### src/rtl/window_reader.sv
`default_nettype none
// ============================================================================
// window_reader : snapshots the circular sample window, streams it oldest-first
// Revision      : 1.0
// ============================================================================
module window_reader #(
  parameter int SAMPLES_SIZE = 64,
  parameter int WIDTH        = 16
) (
  input  logic                    clk_in,
  input  logic                    rst_n_in,
  input  logic                    start_in,
  input  logic signed [WIDTH-1:0] sample_in [SAMPLES_SIZE],
  input  logic [((SAMPLES_SIZE > 1) ? $clog2(SAMPLES_SIZE) : 1)-1:0] offset_in,
  output logic signed [WIDTH-1:0] sample_out,
  output logic                    valid_out,
  input  logic                    ready_in,
  output logic                    last_out,
  output logic                    busy_out,
  output logic                    done_out
);

  localparam int IW = (SAMPLES_SIZE > 1) ? $clog2(SAMPLES_SIZE) : 1;
  localparam logic [IW-1:0] c_LAST_IDX = IW'(SAMPLES_SIZE - 1);
  localparam logic          c_SINGLE   = (SAMPLES_SIZE == 1);

  typedef enum logic [0:0] {
    S_IDLE   = 1'b0,
    S_STREAM = 1'b1
  } state_t;

  state_t                  r_state, w_state_nxt;
  logic signed [WIDTH-1:0] r_snap [SAMPLES_SIZE];
  logic [IW-1:0]           r_base, w_base_nxt;
  logic [IW-1:0]           r_idx, w_idx_nxt;
  logic signed [WIDTH-1:0] r_sample, w_sample_nxt;
  logic                    r_valid, w_valid_nxt;
  logic                    r_last, w_last_nxt;
  logic                    r_busy, w_busy_nxt;
  logic                    r_done, w_done_nxt;
  logic                    w_capture;
  logic                    w_hs;
  logic [IW-1:0]           w_idx_inc;
  logic [IW-1:0]           w_addr;

  assign w_hs      = r_valid & ready_in;
  assign w_idx_inc = r_idx + IW'(1);
  // Natural IW-bit wrap walks the ring from the oldest entry.
  assign w_addr    = r_base + w_idx_inc;

  always_comb begin
    w_state_nxt  = r_state;
    w_base_nxt   = r_base;
    w_idx_nxt    = r_idx;
    w_sample_nxt = r_sample;
    w_valid_nxt  = r_valid;
    w_last_nxt   = r_last;
    w_busy_nxt   = r_busy;
    w_done_nxt   = 1'b0;
    w_capture    = 1'b0;

    case (r_state)
      S_IDLE: begin
        w_valid_nxt = 1'b0;
        w_busy_nxt  = 1'b0;
        if (start_in) begin
          // First sample bypasses the snapshot so it is valid next cycle.
          w_capture    = 1'b1;
          w_base_nxt   = offset_in;
          w_idx_nxt    = '0;
          w_sample_nxt = sample_in[offset_in];
          w_valid_nxt  = 1'b1;
          w_busy_nxt   = 1'b1;
          w_last_nxt   = c_SINGLE;
          w_state_nxt  = S_STREAM;
        end
      end
      S_STREAM: begin
        if (w_hs) begin
          if (r_idx == c_LAST_IDX) begin
            w_valid_nxt = 1'b0;
            w_last_nxt  = 1'b0;
            w_busy_nxt  = 1'b0;
            w_done_nxt  = 1'b1;
            w_state_nxt = S_IDLE;
          end else begin
            w_idx_nxt    = w_idx_inc;
            w_sample_nxt = r_snap[w_addr];
            w_last_nxt   = (w_idx_inc == c_LAST_IDX);
          end
        end
      end
      default: w_state_nxt = S_IDLE;
    endcase
  end

  always_ff @(posedge clk_in) begin
    if (!rst_n_in) begin
      r_state  <= S_IDLE;
      r_base   <= '0;
      r_idx    <= '0;
      r_sample <= '0;
      r_valid  <= 1'b0;
      r_last   <= 1'b0;
      r_busy   <= 1'b0;
      r_done   <= 1'b0;
    end else begin
      r_state  <= w_state_nxt;
      r_base   <= w_base_nxt;
      r_idx    <= w_idx_nxt;
      r_sample <= w_sample_nxt;
      r_valid  <= w_valid_nxt;
      r_last   <= w_last_nxt;
      r_busy   <= w_busy_nxt;
      r_done   <= w_done_nxt;
    end
  end

  // Snapshot storage carries no reset; it is always rewritten before use.
  always_ff @(posedge clk_in) begin
    if (rst_n_in && w_capture) begin
      for (int i = 0; i < SAMPLES_SIZE; i++) begin
        r_snap[i] <= sample_in[i];
      end
    end
  end

  assign sample_out = r_sample;
  assign valid_out  = r_valid;
  assign last_out   = r_last;
  assign busy_out   = r_busy;
  assign done_out   = r_done;

endmodule
`default_nettype wire
### config.mk
export PLATFORM = asap7
export DESIGN_NAME = window_reader
export DESIGN_NICKNAME = d
export VERILOG_FILES = /design/src/rtl/window_reader.sv
export SDC_FILE = /design/constraint.sdc
export NUM_CORES = 1
export LEC_CHECK = 0
export BUFFER_PORTS_ARGS = -buffer_cell BUFx4_ASAP7_75t_R
export CAP_MARGIN = 20
export CORE_UTILIZATION = 47
export CORNER = BC
export DETAILED_ROUTE_END_ITERATION = 6
export GPL_TIMING_DRIVEN = 0
export PLACE_DENSITY_LB_ADDON = 0.25
export REMOVE_ABC_BUFFERS = 1
export SLEW_MARGIN = 20
export SYNTH_ARGS = -nofsm -noshare
export SYNTH_HDL_FRONTEND = slang
export SYNTH_SLANG_ARGS = --single-unit
### constraint.sdc
# times in ps, capacitances in fF
create_clock -name clk_in -period 590 [get_ports clk_in]
set_input_delay 59 -clock clk_in [delete_from_list [all_inputs] [get_ports clk_in]]
set_output_delay 59 -clock clk_in [all_outputs]
set_load 1 [all_outputs]
### asap7_excerpts/config.mk
# Some lines of asap7/config.mk
# A value set with ?= is a default, which the design's own settings replace.
export DONT_USE_CELLS          = *x1p*_ASAP7* *xp*_ASAP7*
export DONT_USE_CELLS          += SDF* ICG*
export PLACE_DENSITY ?= 0.60
export MIN_ROUTING_LAYER       ?= M2
export MIN_CLK_ROUTING_LAYER   ?= M4
export MAX_ROUTING_LAYER       ?= M7
### asap7_excerpts/tech.lef
# Some lines of asap7/lef/asap7_tech_1x_201209.lef
LAYER M2
  TYPE ROUTING ;
  DIRECTION HORIZONTAL ;
  WIDTH 0.018 ;
  PITCH 0.045 0.036 ;
END M2
LAYER M3
  TYPE ROUTING ;
  DIRECTION VERTICAL ;
  PITCH 0.036 ;
  WIDTH 0.018 ;
END M3
LAYER M4
  TYPE ROUTING ;
  DIRECTION HORIZONTAL ;
  PITCH 0.048 ;
  WIDTH 0.024 ;
END M4
LAYER M5
  TYPE ROUTING ;
  DIRECTION VERTICAL ;
  PITCH 0.048 ;
  WIDTH 0.024 ;
END M5
LAYER M6
  TYPE ROUTING ;
  DIRECTION HORIZONTAL ;
  PITCH 0.064 ;
  WIDTH 0.032 ;
END M6
LAYER M7
  TYPE ROUTING ;
  DIRECTION VERTICAL ;
  PITCH 0.064 ;
  WIDTH 0.032 ;
  TYPE ROUTING ;
  DIRECTION VERTICAL ;
END M7
# Some lines of asap7/lef/asap7sc7p5t_28_R_1x_220121a.lef
SITE asap7sc7p5t
  CLASS CORE ;
  SIZE 0.054 BY 0.270 ;
END asap7sc7p5t
### asap7_excerpts/setRC.tcl
# Some lines of asap7/setRC.tcl
# Resistance in kohm and capacitance in fF, per um of wire. Final timing uses extracted values instead.
set_layer_rc -layer M2 -resistance 4.62311E-02 -capacitance 1.84542E-01
set_layer_rc -layer M3 -resistance 3.63251E-02 -capacitance 1.53955E-01
set_layer_rc -layer M4 -resistance 2.03083E-02 -capacitance 1.89434E-01
set_layer_rc -layer M5 -resistance 1.93005E-02 -capacitance 1.71593E-01
set_layer_rc -layer M6 -resistance 1.18619E-02 -capacitance 1.76146E-01
set_layer_rc -layer M7 -resistance 1.25311E-02 -capacitance 1.47030E-01
set_wire_rc -signal -resistance 3.23151E-02 -capacitance 1.73323E-01
set_wire_rc -clock -resistance 5.13971E-02 -capacitance 1.44549E-01
### asap7_excerpts/cells.lib
/* Parts of the Liberty data used for synthesis and timing (excerpt, values as in the source).
   Cells: for some kinds of gate, the type with the most instances after synthesis of run 1. It also
   covers part of the worst setup path after layout of run 1. Some of that path's arcs have their
   delay table, with only the index points near the path's slews and loads. Of an arc's conditions,
   only those that set its delay on the path are kept. Units and nominal conditions, the same in
   each file, are given once. Other cells, attributes and tables are omitted. */
/* asap7/lib/NLDM/asap7sc7p5t_AO_RVT_FF_nldm_211120.lib.gz */
library (asap7sc7p5t_AO_RVT_FF_nldm_211120) {
  delay_model : table_lookup;
  capacitive_load_unit (1,ff);
  leakage_power_unit : "1pW";
  time_unit : "1ps";
  voltage_unit : "1V";
  input_threshold_pct_fall : 50;
  input_threshold_pct_rise : 50;
  nom_temperature : 0;
  nom_voltage : 0.77;
  output_threshold_pct_fall : 50;
  output_threshold_pct_rise : 50;
  slew_lower_threshold_pct_fall : 10;
  slew_lower_threshold_pct_rise : 10;
  slew_upper_threshold_pct_fall : 90;
  slew_upper_threshold_pct_rise : 90;
  operating_conditions (PVT_0P77V_0C) {
    process : 1;
    temperature : 0;
    voltage : 0.77;
  }
  lu_table_template (delay_template_7x7_x1) {
    variable_1 : input_net_transition;
    variable_2 : total_output_net_capacitance;
  }
  cell (AO21x1_ASAP7_75t_R) {
    area : 0.08748;
    leakage_power () {
      value : 82.0151;
    }
    pin (Y) {
      direction : output;
      function : "(A1 * A2) + (B)";
      max_capacitance : 46.08;
      timing () {
        related_pin : "B";
        timing_sense : positive_unate;
        timing_type : combinational;
        when : "(!A1 * A2)";
        cell_fall (delay_template_7x7_x1) {
          index_1 ("5, 10");
          index_2 ("0.72, 1.44");
          values ( \
            "14.9859, 17.1689", \
            "16.1007, 18.2854" \
          );
        }
      }
    }
    pin (A1) {
      direction : input;
      capacitance : 0.620008;
    }
    pin (A2) {
      direction : input;
      capacitance : 0.634173;
    }
    pin (B) {
      direction : input;
      capacitance : 0.634463;
    }
  }
}
/* asap7/lib/NLDM/asap7sc7p5t_INVBUF_RVT_FF_nldm_220122.lib.gz */
library (asap7sc7p5t_INVBUF_RVT_FF_nldm_211120) {
  lu_table_template (delay_template_7x7_x1) {
    variable_1 : input_net_transition;
    variable_2 : total_output_net_capacitance;
  }
  cell (BUFx16f_ASAP7_75t_R) {
    area : 0.32076;
    pin (Y) {
      direction : output;
      function : "A";
      max_capacitance : 737.28;
      timing () {
        related_pin : "A";
        timing_sense : positive_unate;
        timing_type : combinational;
        cell_fall (delay_template_7x7_x1) {
          index_1 ("40, 80, 160");
          index_2 ("23.04, 46.08, 92.16");
          values ( \
            "28.1617, 32.7089, 40.966", \
            "35.5343, 40.2297, 48.6164", \
            "45.7778, 50.755, 59.3218" \
          );
        }
      }
    }
    pin (A) {
      direction : input;
      capacitance : 2.5975;
    }
  }
  cell (INVx3_ASAP7_75t_R) {
    area : 0.0729;
    pin (Y) {
      direction : output;
      function : "!A";
      max_capacitance : 92.16;
      timing () {
        related_pin : "A";
        timing_sense : negative_unate;
        timing_type : combinational;
        cell_fall (delay_template_7x7_x1) {
          index_1 ("20, 40, 80");
          index_2 ("23.04, 46.08, 92.16");
          values ( \
            "25.6521, 43.4184, 79.0566", \
            "32.1808, 49.7489, 85.6011", \
            "41.9186, 62.8259, 98.5197" \
          );
        }
      }
    }
    pin (A) {
      direction : input;
      capacitance : 1.95945;
    }
  }
}
/* asap7/lib/NLDM/asap7sc7p5t_OA_RVT_FF_nldm_211120.lib.gz */
library (asap7sc7p5t_OA_RVT_FF_nldm_211120) {
  lu_table_template (delay_template_7x7_x1) {
    variable_1 : input_net_transition;
    variable_2 : total_output_net_capacitance;
  }
  cell (OA211x2_ASAP7_75t_R) {
    area : 0.11664;
    pin (Y) {
      direction : output;
      function : "(A1 * B * C) + (A2 * B * C)";
      max_capacitance : 92.16;
      timing () {
        related_pin : "A2";
        timing_sense : positive_unate;
        timing_type : combinational;
        cell_fall (delay_template_7x7_x1) {
          index_1 ("5, 10, 20");
          index_2 ("1.44, 2.88, 5.76");
          values ( \
            "22.2619, 25.0591, 29.6048", \
            "23.5575, 26.3436, 30.8953", \
            "26.6167, 29.4031, 33.9049" \
          );
        }
      }
    }
    pin (A1) {
      direction : input;
      capacitance : 0.541166;
    }
    pin (A2) {
      direction : input;
      capacitance : 0.570419;
    }
    pin (B) {
      direction : input;
      capacitance : 0.437017;
    }
    pin (C) {
      direction : input;
      capacitance : 0.447261;
    }
  }
}
/* asap7/lib/NLDM/asap7sc7p5t_SIMPLE_RVT_FF_nldm_211120.lib.gz */
library (asap7sc7p5t_SIMPLE_RVT_FF_nldm_250407) {
  lu_table_template (delay_template_7x7) {
    variable_1 : input_net_transition;
    variable_2 : total_output_net_capacitance;
  }
  cell (FAx1_ASAP7_75t_R) {
    area : 0.20412;
    pin (CON) {
      direction : output;
      function : "(!A * !B) + (!A * !CI) + (!B * !CI)";
      max_capacitance : 46.08;
    }
    pin (SN) {
      direction : output;
      function : "(A * B * !CI) + (A * !B * CI) + (!A * B * CI) + (!A * !B * !CI)";
      max_capacitance : 46.08;
      timing () {
        related_pin : "B";
        timing_sense : non_unate;
        timing_type : combinational;
        cell_rise (delay_template_7x7) {
          index_1 ("20, 40");
          index_2 ("2.88, 5.76");
          values ( \
            "54.8594, 89.2784", \
            "60.7371, 95.376" \
          );
        }
      }
    }
    pin (A) {
      direction : input;
      capacitance : 2.04328;
    }
    pin (B) {
      direction : input;
      capacitance : 2.24198;
    }
    pin (CI) {
      direction : input;
      capacitance : 1.65129;
    }
  }
  cell (NAND2x1_ASAP7_75t_R) {
    area : 0.08748;
    cell_leakage_power : 73.0228;
    leakage_power () {
      value : 73.0228;
    }
    pin (Y) {
      direction : output;
      function : "(!A) + (!B)";
      max_capacitance : 46.08;
    }
    pin (A) {
      direction : input;
      capacitance : 1.07898;
    }
    pin (B) {
      direction : input;
      capacitance : 1.08055;
    }
  }
  cell (NOR2x1_ASAP7_75t_R) {
    area : 0.08748;
    cell_leakage_power : 45.8729;
    leakage_power () {
      value : 45.8729;
    }
    pin (Y) {
      direction : output;
      function : "(!A * !B)";
      max_capacitance : 46.08;
      timing () {
        related_pin : "A";
        timing_sense : negative_unate;
        timing_type : combinational;
        cell_fall (delay_template_7x7) {
          index_1 ("20, 40");
          index_2 ("0.72, 1.44, 2.88");
          values ( \
            "10.7685, 13.0528, 16.8839", \
            "13.8616, 16.8677, 21.8466" \
          );
        }
      }
    }
    pin (A) {
      direction : input;
      capacitance : 1.08944;
    }
    pin (B) {
      direction : input;
      capacitance : 1.10419;
    }
  }
}
/* asap7/lib/NLDM/asap7sc7p5t_SEQ_RVT_FF_nldm_220123.lib */
library (asap7sc7p5t_SEQ_RVT_FF_nldm_220123) {
  cell (DFFHQNx1_ASAP7_75t_R) {
    area : 0.2916;
    leakage_power () {
      value : 150.698;
    }
    pin (QN) {
      direction : output;
      function : "IQN";
      max_capacitance : 46.08;
    }
    pin (CLK) {
      direction : input;
      capacitance : 0.52201;
    }
    pin (D) {
      direction : input;
      capacitance : 0.62135;
    }
    ff (IQN,IQNN) {
      clocked_on : "CLK";
      next_state : "!D";
    }
  }
}
Cells and area after synthesis of run 1, for the excerpt's cell types
instances and area
  cell                           number  total area (um2)
  AO21x1                         1195    104.539
  DFFHQNx1                       1056    307.930
  NOR2x1                         1032    90.279
  NAND2x1                        1023    89.492
  OA211x2                        228     26.594
  FAx1                           2       0.408
  types not in the excerpt (34)  2633    237.902
  all cells                      7169    857.144

Slew, load and delay along the final worst setup path of run 1
Loads are pin plus wire capacitance. Wire resistance can move a delay away from a plain table lookup.

start of the path
  path type = reg-to-reg
  clock arrival at the launching flip-flop = 79.1 ps

arc by arc
  cell      arc        edges         input wire delay (ps)  input slew (ps)  fanout  output load (fF)  arc delay (ps)  arrival at the output (ps)
  DFFHQNx1  CLK -> QN  rise -> fall  0.0                    13.7             10      10.32             63.5            142.6
  INVx1     A -> Y     fall -> rise  1.8                    64.4             4       3.83              29.5            174.0
  NOR2x1    A -> Y     rise -> fall  0.3                    38.3             1       2.31              19.4            193.6
  FAx1      B -> SN    fall -> rise  0.1                    23.0             4       5.02              80.5            274.3
  BUFx3     A -> Y     rise -> rise  0.4                    105.1            5       7.57              31.0            305.7
  INVx3     A -> Y     rise -> fall  4.1                    24.9             23      27.79             26.0            335.8
  BUFx16f   A -> Y     fall -> fall  7.6                    59.8             35      32.00             28.2            371.6
  BUFx16f   A -> Y     fall -> fall  19.1                   63.4             43      39.37             29.3            419.9
  BUFx16f   A -> Y     fall -> fall  30.2                   96.8             45      38.30             35.1            485.2
  AND3x1    B -> Y     fall -> fall  26.6                   85.9             1       0.70              24.2            536.0
  OR4x1     C -> Y     fall -> fall  0.1                    7.9              1       0.91              26.2            562.3
  AND2x2    B -> Y     fall -> fall  0.1                    10.8             1       0.76              14.8            577.1
  AO21x1    B -> Y     fall -> fall  0.1                    7.3              1       0.87              15.9            593.1
  OA211x2   A2 -> Y    fall -> fall  0.1                    9.0              1       2.09              24.4            617.6
  OAI21x1   A2 -> Y    fall -> rise  0.6                    17.4             1       1.69              12.9            631.0
  AO32x1    A1 -> Y    rise -> rise  0.3                    32.5             1       0.70              22.8            654.1

at the end point
  arrival = 654.2 ps
  data required time = 656.3 ps
  setup slack = 2.1 ps

==> impl_metrics.json, run 1 <==
{
  "die-area_um2": 1998,
  "ys_warn_count": 1,
  "mostFrequentLayoutCell": "BUFx2",
  "nets": 10535,
  "status": "finished, violations left",
  "final-hold-violation-count": 0,
  "synth-main-ff-cell": "DFFHQNx1",
  "p_seq_share_pct": 39.2,
  "syn_avg_cell_area_um2": 0.1196,
  "cts_inserted_buffers": 56,
  "layout_common_cells": "BUFx2, AO21x1, DFFHQNx1, BUFx4, NOR2x1",
  "ys_seq_area_share_pct": 35.93,
  "hp-class": "input port to flop",
  "antenna_violating_nets_post_route": 0,
  "grt_max_degree": 118,
  "cts_resized": 0,
  "gp_congestion": 0.5896,
  "clkTransAtPathRegs_ps": 14,
  "postLayoutCoreUtil_pct": 62.62,
  "grt_pass1_vias": 71556,
  "num_rows": 157,
  "wl_um": 29510,
  "area_growth_pct": 32.10,
  "synth-seq-cells": 1056,
  "cts_root_buf": "BUFx16f",
  "initial_core_util_pct": 47.40,
  "syn_area_um2": 857.1,
  "crit_required_ps": 656,
  "vdd_drop_max_uv": 5064,
  "criticalPathCategory": "flop to flop",
  "yosys.area.top_type": "DFFHQNx1",
  "dr_total_vias": 79967,
  "worst_setup_path_end_kind": "flop",
  "diodes": 0,
  "io_buffers": 1053,
  "core_um2": 1808,
  "ios": 1054,
  "start_kind": "flop",
  "synthCells": 7169,
  "crit_arrival_ps": 654,
  "min_period_ps": 587.9,
  "synthArstFlopShare_pct": 0,
  "fp.dieH_um": 44.70,
  "critPathMaxFanout": 45,
  "place_hpwl_um": 19660,
  "routedWlPerCell_um": 2.970,
  "layout-drive-gt1-share_pct": 40.07,
  "slew_headroom_pct": -5.788,
  "slew_violations": 20,
  "rsz0062_at_grt": "false",
  "via_per_inst": 8.047,
  "drc_errors": 0,
  "drt_pre_antenna_iters": 4,
  "clock_power_share_pct": 26.2,
  "setup_viol": 0,
  "final_area_um2": 1132,
  "cts_setup_buffers": 0,
  "fmaxAchievable_mhz": 1701,
  "net-switching-power_uw": 2934,
  "grt_overflow": 0,
  "cts_buffer_depth": 3,
  "synth_area_leaders": "DFFHQNx1, AO21x1, NOR2x1, NAND2x1, AND3x1",
  "grt.total_usage_pct": 16.88,
  "htree_levels": 2,
  "netlist.area_leader.share_pct": 35.93,
  "skew_ps": 10.06,
  "grt_pass1_wl_um": 42230,
  "period_share_pct": 99.64,
  "p_sw_share_pct": 29.03,
  "p_leak_uw": 0.7577,
  "drt_iter0_drc": 1958,
  "drv_cap": 0,
  "worst_pin_slew_ps": 338.5,
  "violations": "max-slew violations",
  "power_density_nw_per_um2": 8926,
  "whs_ps": 8.090,
  "cts_tree": "built",
  "dieWidth_um": 44.70,
  "numClockSinks": 1056,
  "dpl_cell_area_um2": 974.4,
  "clock_latency_ps": 80,
  "yosysUniqueCellTypes": 40,
  "p_int_uw": 7172,
  "share_comb_of_total_power_pct": 34.6
}
## power groups by stage
stage | clock, uW | combinational, uW | sequential (uW)
after CTS | 2640 | 3430 | 3960
after global placement | 0 | 5900 | 3640
after global routing | 2720 | 3600 | 3990
final | 2650 | 3500 | 3960
after floorplan | 0 | 5680 | 3920
after detailed placement | 0 | 3160 | 4040
## synth_stat cells (3+ instances only)
master	n
OR5x1	96
XOR2x2	7
XNOR2x2	8
AO21x1	1195
BUFx2	662
OA21x2	98
OR4x1	97
NOR2x1	1032
OR3x1	154
NAND2x1	1023
AOI21x1	3
AND2x2	183
AO33x2	220
BUFx3	18
INVx1	174
OA211x2	228
AOI211x1	16
AO32x1	14
OAI21x1	64
AND3x1	792
BUFx6f	3
DFFHQNx1	1056
## worst max-delay path, stage by stage, from the launching register on
cell      delay (ps)
DFFHQNx1          64
INVx1             30
NOR2x1            19
FAx1              81
BUFx3             31
INVx3             26
BUFx16f           28
BUFx16f           29
BUFx16f           35
AND3x1            24
OR4x1             26
AND2x2            15
AO21x1            16
OA211x2           24
OAI21x1           13
AO32x1            23
## registers in the layout (all words and copies together) (netlist names)
register,cells
done_out,1
busy_out,1
r_snap,1024
r_idx,6
r_state,1
sample_out,16
r_base,6
last_out,1
## area by class of cell
class | instances | area [um2]
fill | 8865 | 676.0
multi-input combinational | 5253 | 491.0
sequential | 1056 | 307.9
timing repair buffer | 2958 | 281.4
clock buffer | 92 | 31.70
tap | 393 | 11.46
inverter | 174 | 7.742
clock inverter | 12 | 1.094
## metal layers
layer	track usage, %	vias up	wire (um)
M1	-	29579	-
M2	37.57	42121	9415
M3	34.24	7150	14010
M4	5.389	1087	4487
M5	5.340	22	1574
M6	0.01531	8	22
M7	0	-	6
## per-stage QoR
stage	instances	worst slack, ps	setup TNS, ps	total power, uW
2_1_floorplan	6483	-8085	-4857250	9601
3_3_place_gp	7929	-15800	-5862880	9544
3_5_place_dp	8141	23.65	0	7203
4_1_cts	9895	45.00	0	10030
5_1_grt	9938	6.095	0	10310
6_report	9938	2.108	0	10110
## path summary, 6_finish.rpt
check | from | to | slack [ps] | cells past startpoint
max reg2reg | r_idx[0] | sample_out[7] | 2 | 15
min | rst_n_in | r_idx[5] | 8 | 2
max | r_idx[0] | sample_out[7] | 2 | 15
min reg2reg | sample_out[10] | sample_out[10] | 44 | 2
## what timing repair did
action | 4_1_cts | 5_1_grt
hold endpoints to repair | 1032 | 35
hold buffers | 1650 | 35
endpoints found under the setup margin | 0 | 0
## kinds of logic after synthesis
family,share of synthesized area (%)
xor gates and xnor gates,0.3011
AOI/OAI and AO/OA,21.78
DFF,35.93
buffers and inverters,6.828
and+or+nand+nor,35.08
adders and majority gates,0.07825
No activity file was read; power rests on OpenSTA's default activity.
==> run 2, diff against run 1 <==
Settings changed: CELL_PAD_IN_SITES_DETAIL_PLACEMENT set to 0, CELL_PAD_IN_SITES_GLOBAL_PLACEMENT set to 1, SLEW_MARGIN 20 to unset.
==> run 2 against run 1 <==
Against the previous run: the run still ends with max-slew violations unresolved; first-iteration DRC count up 3.0%; non-clock buffer count up 9; wire length down 0.98%; largest power group unchanged.
==> impl_metrics.json, run 2 (synthesis results as in run 1) <==
{
  "largest_reg_flops": 1024,
  "whs_ps": 9.632,
  "initial_core_util_pct": 47.40,
  "grt_overflow": 0,
  "critPathMaxFanout": 90,
  "period_share_pct": 99.60,
  "clock_latency_ps": 82,
  "skew_ps": 9.528,
  "worst_pin_slew_ps": 389.5,
  "p_leak_uw": 0.7524,
  "rsz0062_at_grt": "false",
  "core_um2": 1808,
  "cts_buffer_depth": 3,
  "antenna_violating_nets_post_route": 0,
  "via_per_inst": 7.990,
  "fmaxAchievable_mhz": 1702,
  "layout_common_cells": "BUFx2, AO21x1, DFFHQNx1, BUFx4, NOR2x1",
  "drv_cap": 0,
  "dr_total_vias": 79496,
  "drc_errors": 0,
  "cts_tree": "built",
  "wl_um": 29230,
  "mostFrequentLayoutCell": "BUFx2",
  "gp_congestion": 0.5786,
  "grt_max_degree": 135,
  "dpl_cell_area_um2": 967.9,
  "vdd_drop_max_uv": 4920,
  "fp.dieH_um": 44.70,
  "slew_headroom_pct": -21.71,
  "io_buffers": 1053,
  "place_hpwl_um": 19190,
  "drt_iter0_drc": 2016,
  "diodes": 0,
  "violations": "max-slew violations",
  "drt_pre_antenna_iters": 5,
  "setup_viol": 0,
  "regMostFlops": "r_snap",
  "start_kind": "input port",
  "cts_inserted_buffers": 57,
  "status": "finished, violations left",
  "dieWidth_um": 44.70,
  "hp-class": "input port to flop",
  "final-hold-violation-count": 0,
  "grt_pass1_wl_um": 41640,
  "htree_levels": 2,
  "grt.total_usage_pct": 16.67,
  "routedWlPerCell_um": 2.937,
  "clkTransAtPathRegs_ps": 19,
  "grt_pass1_vias": 70267,
  "crit_arrival_ps": 649,
  "ios": 1054,
  "numClockSinks": 1056,
  "final_area_um2": 1129,
  "num_rows": 157,
  "crit_required_ps": 651,
  "r2r_setup_slack_ps": 35,
  "slew_violations": 87,
  "power_density_nw_per_um2": 8950,
  "min_period_ps": 587.7,
  "die-area_um2": 1998,
  "worst_setup_path_end_kind": "flop",
  "cts_root_buf": "BUFx16f",
  "nets": 10546,
  "criticalPathCategory": "input port to flop",
  "area_growth_pct": 31.72,
  "layout-drive-gt1-share_pct": 40.15
}
[run 2: layout make-up]
cell class	instances	area, um2
Clock buffer	94	32.12
Tap cell	393	11.46
Timing Repair inverter	1	0.1166
Multi-Input combinational cell	5253	491.0
Inverter	174	8.077
Sequential cell	1056	307.9
Timing Repair Buffer	2967	277.3
Clock inverter	12	1.035
Fill cell	9660	679.3
[run 2: repair_timing]
item                                     CTS  global route
gates resized for setup                    0            14
endpoints found under the hold margin   1030            76
hold buffers                            1643            76
setup buffers                              0            13
endpoints found under the setup margin     0             6
[run 2: through the flow]
stage,setup TNS [ps],total power [uW],instances,utilization [%],setup WS [ps]
final,0,10100,9950,62.43,2.342
after global routing,0,10310,9950,62.43,7.991
after CTS,0,10030,9856,61.98,10.48
after detailed placement,-189.3,7174,8107,53.52,-59.49
after global placement,-5858750,9562,7929,51.16,-16156
after floorplan,-4857250,9601,6483,-,-8085
[run 2: metal layers]
layer  GRT usage (%)  wire length [um]  part of all wire, %  up-vias
M6                 0                 3                0.010        4
M2             38.33             10170                   35    42487
M7                 0                 3                0.010        -
M1                 -                 -                    -    29601
M3             32.33             13270                   45     6430
M5             5.226              1560                  5.3       12
M4             5.980              4216                   14      962
[run 2: worst paths after layout]
kind,from,to,cells after the start
max,offset_in[0],sample_out[15],17
min,sample_in[718],r_snap[19][14],3
max reg2reg,r_idx[0],sample_out[14],16
min reg2reg,sample_out[5],sample_out[5],2
[run 2: power breakdown]
part	leakage, uW	switching, uW	internal (uW)
Clock	0.0335	1040	1630
Combinational	0.554	1480	1990
Sequential	0.165	403	3560
[run 2: critical path: stages]
cell and delay (ps):
BUFx12 18, BUFx24 27, BUFx16f 47, BUFx16f 21, CKINVDCx16 19, BUFx16f 20, BUFx16f 27, BUFx16f 21
BUFx16f 24, BUFx16f 23, NAND2x1 9, AO33x2 31, OA21x2 19, OR3x1 22, OA211x2 29, AOI211x1 11
AO32x1 21
==> run 3, diff against run 2 <==
Settings changed: CORE_UTILIZATION 47 to 25.
==> run 3 against run 2 <==
Against the previous run: the run still ends with max-slew violations unresolved; power grew 6.5%; wire length grew 22%; first-iteration DRC count shrank 16%; combinational power grew 12%; utilization shrank 27 points; non-clock buffer count grew 927; critical endpoint is now sample_out[3].
==> impl_metrics.json, run 3 (synthesis results as in run 1) <==
{
  "largest_reg_flops": 1024,
  "hp-class": "input port to flop",
  "setup_viol": 0,
  "stdcell_count": 11146,
  "p_total_uw": 10760,
  "worst_pin_slew_ps": 338.0,
  "wl_m3_um": 16720,
  "clock_latency_ps": 94,
  "place_hpwl_um": 24050,
  "max_stage_delay_ps": 55,
  "nets": 11486,
  "layout-drive-gt1-share_pct": 45.49,
  "die-area_um2": 3667,
  "ios": 1054,
  "regMostFlops": "r_snap",
  "routedWlPerCell_um": 3.193,
  "critPathMaxFanout": 90,
  "violations": "max-slew violations",
  "clkTransAtPathRegs_ps": 13,
  "drc_errors": 0,
  "num_rows": 216,
  "gp_congestion": 0.5510,
  "io_buffers": 1053,
  "initial_core_util_pct": 25.13,
  "path_cells": "BUFx12, BUFx24, BUFx16f, BUFx24, BUFx16f, OA211x2, OR3x1, OA211x2, OA33x2, NAND2x1, OA21x2, AO32x1",
  "area_growth_pct": 41.29,
  "numClockSinks": 1056,
  "crit_required_ps": 667,
  "crit_arrival_ps": 651,
  "drt_iter0_drc": 1697,
  "vdd_drop_max_uv": 4011,
  "wl_m4_um": 3361,
  "wl_um": 35590,
  "p_leak_uw": 0.7997,
  "start_kind": "input port",
  "slew_headroom_pct": -5.638,
  "final-hold-violation-count": 0,
  "drv_cap": 0,
  "routed.top_layer": "M7",
  "dp.cells": 8379,
  "cp_slowest_cell": "OA211x2",
  "grt_pass1_vias": 71446,
  "fmaxAchievable_mhz": 1740,
  "core_um2": 3411,
  "fp.dieH_um": 60.55,
  "layout_common_cells": "BUFx2, AO21x1, DFFHQNx1, BUFx4, NOR2x1",
  "drt_pre_antenna_iters": 4,
  "power_density_nw_per_um2": 8886,
  "skew_ps": 10.83,
  "criticalPathCategory": "input port to flop",
  "period_share_pct": 97.38,
  "n_fill_cell": 17228,
  "grt_max_degree": 118,
  "cts_root_buf": "BUFx16f",
  "htree_levels": 3,
  "dr_total_vias": 83706,
  "antenna_violating_nets_post_route": 0,
  "dieWidth_um": 60.55,
  "diodes": 0,
  "cts_inserted_buffers": 70,
  "cts_tree": "built",
  "via_per_inst": 7.510,
  "wirelength_m2_um": 13660,
  "cts_buffer_depth": 4,
  "worst_setup_path_end_kind": "flop",
  "min_period_ps": 574.6,
  "rsz0062_at_grt": "false",
  "grt.total_usage_pct": 10.94,
  "mostFrequentLayoutCell": "BUFx2",
  "status": "finished, violations left",
  "slew_violations": 12,
  "grt_overflow": 0,
  "grt_pass1_wl_um": 47960
}
## run 3: layout make-up
type / instances / area, um2 / share of cell area (%)
repair buffers: 3894 / 348.4 / 28.77
well taps: 650 / 18.95 / 1.565
inverters: 174 / 7.727 / 0.6381
multi-input cells: 5254 / 491.3 / 40.56
flip-flops and latches: 1056 / 307.9 / 25.43
clock inverters: 14 / 1.589 / 0.1312
clock buffers: 104 / 35.24 / 2.910
## run 3: power breakdown
part / internal [uW] / leakage, uW / switching (uW) / total (uW)
logic: 2290 / 0.598 / 1620 / 3910
registers: 3560 / 0.165 / 405 / 3970
clock network: 1780 / 0.0369 / 1110 / 2880
## run 3: routing by layer
layer,vias up,GRT usage [%]
M6,4,0
M1,31481,-
M2,46021,23.95
M5,12,4.362
M3,5244,21.40
M7,-,0
M4,944,3.926
## run 3: worst paths after layout
path                                     from             to  slack, ps  depth (start not counted)
worst max-delay path             offset_in[0]  sample_out[3]         15                         12
worst min-delay path                 rst_n_in       last_out         10                          3
worst max register to register       r_idx[0]  sample_out[0]         31                         16
worst min register to register  sample_out[4]  sample_out[4]         44                          2
## run 3: timing repair
item | in CTS | in global routing
endpoints found under the hold margin | 1040 | 466
gates cloned | 0 | 1
setup buffers | 3 | 0
gates resized for setup | 0 | 1
hold buffers | 1701 | 937
endpoints found under the setup margin | 16 | 7
pin swaps | 2 | 0
## run 3: stage by stage
step                       TNS, ps  util (%)  setup slack, ps  cell area, um2  hold slack (ps)
after floorplan           -4857250         -            -8085           806.2            44.91
after global placement    -6085090     27.35           -18056           932.7            43.38
after detailed placement    -351.7     28.71           -39.78           979.2            43.41
after CTS                        0     33.43            14.27            1140           -35.18
after global routing             0     35.51            3.408            1211          -0.5914
final                            0     35.51            15.45            1211            9.691
## run 3: worst max-delay path, delay by kind of cell
kind / cells / cell delay [ps]
buffers and inverters: 5 / 183
AOI/OAI and AO/OA: 5 / 146
and+or+nand+nor: 2 / 30
